===== config.mk =====
export PLATFORM = ihp-sg13g2
export DESIGN_NAME = trivium_ctrl
export DESIGN_NICKNAME = d
export VERILOG_FILES = /design/src/rtl/trivium_ctrl_pkg.sv /design/src/rtl/byte_fifo.sv /design/src/rtl/trivium_ctrl.sv
export SDC_FILE = /design/constraint.sdc
export NUM_CORES = 1
export LEC_CHECK = 0
export BUFFER_PORTS_ARGS = -buffer_cell sg13g2_buf_2
export CAP_MARGIN = 25
export CORE_MARGIN = 17
export CORE_UTILIZATION = 45
export CTS_CLUSTER_DIAMETER = 80
export CTS_CLUSTER_SIZE = 4
export DETAILED_ROUTE_END_ITERATION = 16
export PLACE_DENSITY_LB_ADDON = 0.25
export SLEW_MARGIN = 40
export SYNTH_ARGS = -nofsm -noshare
export SYNTH_HDL_FRONTEND = slang
export SYNTH_SLANG_ARGS = --single-unit

===== constraint.sdc =====
create_clock -name clk -period 3.2 [get_ports clk]
set_input_delay 0.32 -clock clk [delete_from_list [all_inputs] [get_ports clk]]
set_output_delay 0.32 -clock clk [all_outputs]
set_load 0.05 [all_outputs]

===== src/rtl/trivium_ctrl_pkg.sv =====
// Shared types and constants for the Trivium sequencer: core mode encoding,
// controller FSM state codes and the setup-round count.
package trivium_ctrl_pkg;

  localparam int IV_WIDTH          = 80;
  localparam int TRIV_SETUP_CYCLES = 1152;

  // Mode input of the 8-bit Trivium core.
  typedef enum logic [1:0] {
    TRIV_IDLE  = 2'd0,
    TRIV_SETUP = 2'd1,
    TRIV_GEN   = 2'd2
  } trivium_state_t;

  typedef logic [2:0] trivium_ctrl_state_t;

  localparam trivium_ctrl_state_t ST_IDLE  = 3'd0;
  localparam trivium_ctrl_state_t ST_LOAD  = 3'd1;
  localparam trivium_ctrl_state_t ST_SETUP = 3'd2;
  localparam trivium_ctrl_state_t ST_GEN   = 3'd3;
  localparam trivium_ctrl_state_t ST_DRAIN = 3'd4;

  // The core sees IDLE while loading, and keeps GEN (stalled) while draining
  // so its keystream position is preserved.
  function automatic trivium_state_t core_mode(input trivium_ctrl_state_t st);
    case (st)
      ST_SETUP:         return TRIV_SETUP;
      ST_GEN, ST_DRAIN: return TRIV_GEN;
      default:          return TRIV_IDLE;
    endcase
  endfunction

endpackage


===== src/rtl/byte_fifo.sv =====
// Synchronous byte FIFO with push/pop and count/empty/full status.
// Pointers wrap modulo DEPTH; a pop on empty is ignored.
module byte_fifo #(
  parameter int DEPTH = 8
) (
  input  logic                     clk,
  input  logic                     rst,
  input  logic                     push,
  input  logic [7:0]               push_data,
  input  logic                     pop,
  output logic [7:0]               pop_data,
  output logic [$clog2(DEPTH):0]   count,
  output logic                     empty,
  output logic                     full
);

  localparam int AW = $clog2(DEPTH);

  logic [7:0]    mem [DEPTH];
  logic [AW-1:0] wr_ptr;
  logic [AW-1:0] rd_ptr;
  logic          do_push;
  logic          do_pop;

  assign empty   = (count == '0);
  assign full    = (count == (AW+1)'(DEPTH));
  assign do_pop  = pop && !empty;
  assign do_push = push && (!full || do_pop);

  // NOTE: storage is not reset; pointers and count define validity, and the
  // read port is forced to zero while empty so no stale byte is ever visible.
  always_ff @(posedge clk) begin
    if (do_push) mem[wr_ptr] <= push_data;
  end

  // NOTE: non-blocking assignments throughout so every register samples
  // pre-edge values regardless of statement order.
  always_ff @(posedge clk) begin
    if (rst) begin
      wr_ptr <= '0;
      rd_ptr <= '0;
      count  <= '0;
    end else begin
      if (do_push) wr_ptr <= wr_ptr + 1'b1;
      if (do_pop)  rd_ptr <= rd_ptr + 1'b1;
      case ({do_push, do_pop})
        2'b10:   count <= count + 1'b1;
        2'b01:   count <= count - 1'b1;
        default: count <= count;
      endcase
    end
  end

  assign pop_data = empty ? 8'h00 : mem[rd_ptr];

endmodule


===== src/rtl/trivium_ctrl.sv =====
// Sequencer and byte collector for the 8-bit Trivium core: load, setup,
// flow-controlled generation into a FIFO, and valid/ready hand-off.
module trivium_ctrl
  import trivium_ctrl_pkg::*;
#(
  parameter int FIFO_DEPTH   = 8,
  parameter int SETUP_CYCLES = TRIV_SETUP_CYCLES
) (
  input  logic                clk,
  input  logic                rst,
  input  logic                start,
  input  logic [IV_WIDTH-1:0] key_in,
  input  logic [IV_WIDTH-1:0] iv_in,
  input  logic [15:0]         req_bytes,
  output logic                busy,
  output logic                done,
  output logic [IV_WIDTH-1:0] triv_key,
  output logic [IV_WIDTH-1:0] triv_iv,
  output trivium_state_t      triv_state,
  output logic                triv_stall,
  input  logic [7:0]          triv_byte,
  output logic [7:0]          out_data,
  output logic                out_valid,
  input  logic                out_ready
);

  localparam int CW = $clog2(FIFO_DEPTH) + 1;
  localparam logic [10:0] SETUP_LAST = 11'(SETUP_CYCLES - 1);

  trivium_ctrl_state_t state;
  trivium_ctrl_state_t state_nxt;

  logic [IV_WIDTH-1:0] key_q;
  logic [IV_WIDTH-1:0] iv_q;
  logic [15:0]         req_q;
  logic [15:0]         issued;
  logic [10:0]         setup_cnt;
  logic                inflight;
  logic                issue;
  logic                pop;
  logic                job_done;
  logic                accept;
  logic [CW-1:0]       fifo_count;
  logic [CW:0]         occupancy;
  logic                fifo_empty;
  logic                fifo_full;

  // The byte issued last cycle is already committed, so it counts toward
  // occupancy; this is what makes FIFO overflow impossible.
  assign occupancy = {1'b0, fifo_count} + (CW+1)'(inflight);
  assign issue     = (state == ST_GEN) && (issued < req_q)
                  && (occupancy < (CW+1)'(FIFO_DEPTH));
  assign accept    = (state == ST_IDLE) && start && (req_bytes != 16'd0);
  assign job_done  = (state == ST_DRAIN) && !inflight && fifo_empty;
  assign out_valid = !fifo_empty;
  assign pop       = out_valid && out_ready;

  // NOTE: default assignment first so every path drives state_nxt and no
  // latch is inferred.
  always_comb begin
    state_nxt = state;
    case (state)
      ST_IDLE:  if (accept) state_nxt = ST_LOAD;
      ST_LOAD:  state_nxt = ST_SETUP;
      ST_SETUP: if (setup_cnt == SETUP_LAST) state_nxt = ST_GEN;
      ST_GEN:   if (issue && (issued == req_q - 16'd1)) state_nxt = ST_DRAIN;
      ST_DRAIN: if (job_done) state_nxt = ST_IDLE;
      default:  state_nxt = ST_IDLE;
    endcase
  end

  always_ff @(posedge clk) begin
    if (rst) begin
      state     <= ST_IDLE;
      key_q     <= '0;
      iv_q      <= '0;
      req_q     <= '0;
      issued    <= '0;
      setup_cnt <= '0;
      inflight  <= 1'b0;
    end else begin
      state    <= state_nxt;
      inflight <= issue;
      case (state)
        ST_IDLE: begin
          if (accept) begin
            key_q  <= key_in;
            iv_q   <= iv_in;
            req_q  <= req_bytes;
            issued <= '0;
          end
        end
        ST_LOAD:  setup_cnt <= '0;
        ST_SETUP: setup_cnt <= setup_cnt + 11'd1;
        ST_GEN:   if (issue) issued <= issued + 16'd1;
        ST_DRAIN: begin
          if (job_done) begin
            key_q  <= '0;
            iv_q   <= '0;
            req_q  <= '0;
            issued <= '0;
          end
        end
        default: ;
      endcase
    end
  end

  assign busy       = (state != ST_IDLE);
  assign done       = job_done;
  assign triv_key   = key_q;
  assign triv_iv    = iv_q;
  assign triv_state = core_mode(state);
  assign triv_stall = ((state == ST_GEN) && !issue) || (state == ST_DRAIN);

  // The core's byte is valid exactly one cycle after its issue cycle.
  byte_fifo #(
    .DEPTH (FIFO_DEPTH)
  ) u_fifo (
    .clk       (clk),
    .rst       (rst),
    .push      (inflight),
    .push_data (triv_byte),
    .pop       (pop),
    .pop_data  (out_data),
    .count     (fifo_count),
    .empty     (fifo_empty),
    .full      (fifo_full)
  );

  a_no_overflow : assert property (@(posedge clk) disable iff (rst)
    !(inflight && fifo_full && !pop));

endmodule

==> results.yml <==
clock_network:
  ctsResizeCount: 0
  path_clk_slew_ns: 0.02
  cts_setup_buffers: 0
  clk_latency_ns: 0.39
  ctsHoldBuffers: 0
  cts-root-buf: "buf_8"
  clk_path_buf_depth: 3
  cts_buffers: 89
  cts_tree: "done"
  clkSinkCount: 284
  cts_max_level: 4
yosys:
  synth_top_cell_by_area: "dfrbpq_1"
  synth_compound_area_share_pct: 12.0
  synthCells: 1208
  netlist_area_um2: 23600
  synth_common_cells: "dfrbpq_1, inv_1, a22oi_1"
  synth_top_area_share_pct: 59.0
  yosys-top-cells-area: "dfrbpq_1, a22oi_1, mux2_1"
  synthFlopType: "dfrbpq_1"
  synth_comb_area_leader: "compound AO/OA/AOI/OAI gates"
  ys_ff_latch: 284
  yosysWarnings: 1
  synth_cell_type_count: 43
  synth_mux_area_share_pct: 7.82
  synth-simple-area-share_pct: 9.45
  seq_area_frac_synth_pct: 59.0
  syn_area_per_cell_um2: 19.5
  synth_xor_area_share_pct: 1.79
  synth_most_common_cell: "dfrbpq_1"
sta:
  min_period_ns: 2.54
  final.period_utilization_pct: 79.3
  fin_tns_setup_ns: 0
  slew_headroom_pct: 68.4
  fin_hold_ws_ns: 0.120
  fmax_mhz: 394
  rsz0062_at_grt: "false"
  hold_violations: 0
  finClkSkew_ns: 0.00653
  drv_slew: 0
  setup_viol: 0
  worstMarginPinSlew_ns: 0.792
  drv_fanout: 1
die:
  taps: 0
  ios: 362
  die_w_um: 263
  start_util_pct: 45.5
  die-area_um2: 69100
  rows: 60
  die_h_um: 263
  core_um2: 51800
min_path:
  hp-class: "input pin to flop"
  min_path_cells: 2
place:
  dp_hpwl_mm: 41.0
  io_buffer_count: 361
  placed_cell_area_um2: 28300
  place.gp.congestion: 0.631
setup_path:
  cp_max_fo: 7
  setup.worst_path.start_class: "flop"
  crit_required_ns: 2.88
  r2r_cells: 9
  worstPathArrival_ns: 2.22
  crit_type: "flop to primary output"
  end_kind: "primary output"
global_routing:
  grt-ovfl-total: 0
  grt_pass1_vias: 11000
  antenna_found_initial: 0
  grtUsageTotal_pct: 9.69
  grt_max_degree: 17
  grt_pass1_wl_mm: 77.9
route:
  dr.pass1.iters: 5
  avgViaCountPerCell: 5.38
  ant_nets: 0
  initialDrtViolationCount: 549
  wl_metal4_mm: 1.08
  drt_wl_total_mm: 52.0
  topRoutingLayerUsed: "Metal5"
  wl_metal2_mm: 26.8
  drc: 0
  via_count: 10400
  post_drt_wl_per_cell_um: 26.9
  dr_wl_metal3_mm: 24.0
cells_and_area:
  fin_nets: 2114
  n_antenna_cell: 0
  final_area_um2: 32700
  synthToLayoutAreaGrowth_pct: 38.7
  fillers: 2536
  drive_gt1_share_pct: 25.2
outcome:
  status: "finished, violations left"
  violations: "max-fanout violations"
pwr:
  p_sw_uw: 2130
  power.total_uw: 11800
  power_switching_share_pct: 18.0
  power_frac_comb_pct: 7.0
  p_clk_share_pct: 49.5
  p_int_uw: 9710
  power-per-cell-area_nw_per_um2: 362
  p_seq_share_pct: 43.5
  ir_worst_vdd_v: 0.00636
  power.static_leakage_uw: 1.44
run:
  maxCapViolations: 0
per-stage QoR:
step           util [%]  cells  setup WS (ns)
3_3_place_gp       54.7   1835          0.960
4_1_cts            63.1   1934          0.617
5_1_grt            63.1   1934          0.436
2_1_floorplan         -   1491           1.40
6_report           63.1   1934          0.662
3_5_place_dp       54.7   1835          0.899
cell usage in the layout (no fill, tap or decap), types with 32 or more instances in the layout:
master,netlist,layout
buf_2,30,365
dfrbpq_1,284,284
tiehi,1,284
inv_1,196,196
a22oi_1,184,184
buf_16,2,96
buf_1,38,82
mux2_1,68,68
nor2_1,48,48
nand2_1,37,37
a21oi_1,36,36
o21ai_1,32,32
sequential cells by signal, summed over array words and instances, names as in the netlist, named ones only:
register,cells
u_fifo.count,4
u_fifo.mem,64
triv_iv,80
inflight,1
issued,16
triv_key,80
req_q,16
state,3
setup_cnt,11
u_fifo.wr_ptr,3
u_fifo.rd_ptr,3
worst max-delay path, stage by stage (launching register included):
cell,delay [ns]
dfrbpq_1,0.21
buf_1,0.14
nor2b_1,0.18
nor4_2,0.08
and3_1,0.11
and2_1,0.10
a221oi_1,0.36
and2_2,0.22
buf_1,0.18
o21ai_1,0.10
buf_2,0.15
area by class of cell:
type	count	area [µm²]	area share, %
clock inverters	2	14.5	0.0444
repair buffers	448	3930	12.0
multi-input cells	620	7330	22.4
tie cells	284	2060	6.30
flip-flops and latches	284	13900	42.5
inverters	199	1090	3.34
clock buffers	97	4380	13.4
path summary, 6_finish.rpt:
kind,start,to,slack [ns]
worst min register to register,triv_iv[9],triv_iv[9],0.30
worst max register to register,state[2],triv_iv[26],0.95
worst max-delay path,issued[14],triv_stall,0.66
worst min-delay path,rst,setup_cnt[10],0.12
power by group through the flow:
stage,clock [µW],combinational (µW),sequential (µW)
6_report,5860,833,5150
5_1_grt,6060,896,5170
4_1_cts,5890,825,5150
3_5_place_dp,0,821,5180
3_3_place_gp,0,810,5180
2_1_floorplan,0,349,5370
per-layer routing:
layer   up-vias  GRT usage, %
Metal5        -             0
Metal3      172          16.4
Metal2     4696          22.9
Metal4        3         0.112
Metal1     5533             -
logic make-up after synthesis:
family                    after synthesis
and+or+nand+nor                       239
buffers and inverters                 303
other                                   1
muxes                                  84
DFF                                   284
xor gates and xnor gates               29
AOI/OAI and AO/OA                     268
(Power assumes the default switching activity.)
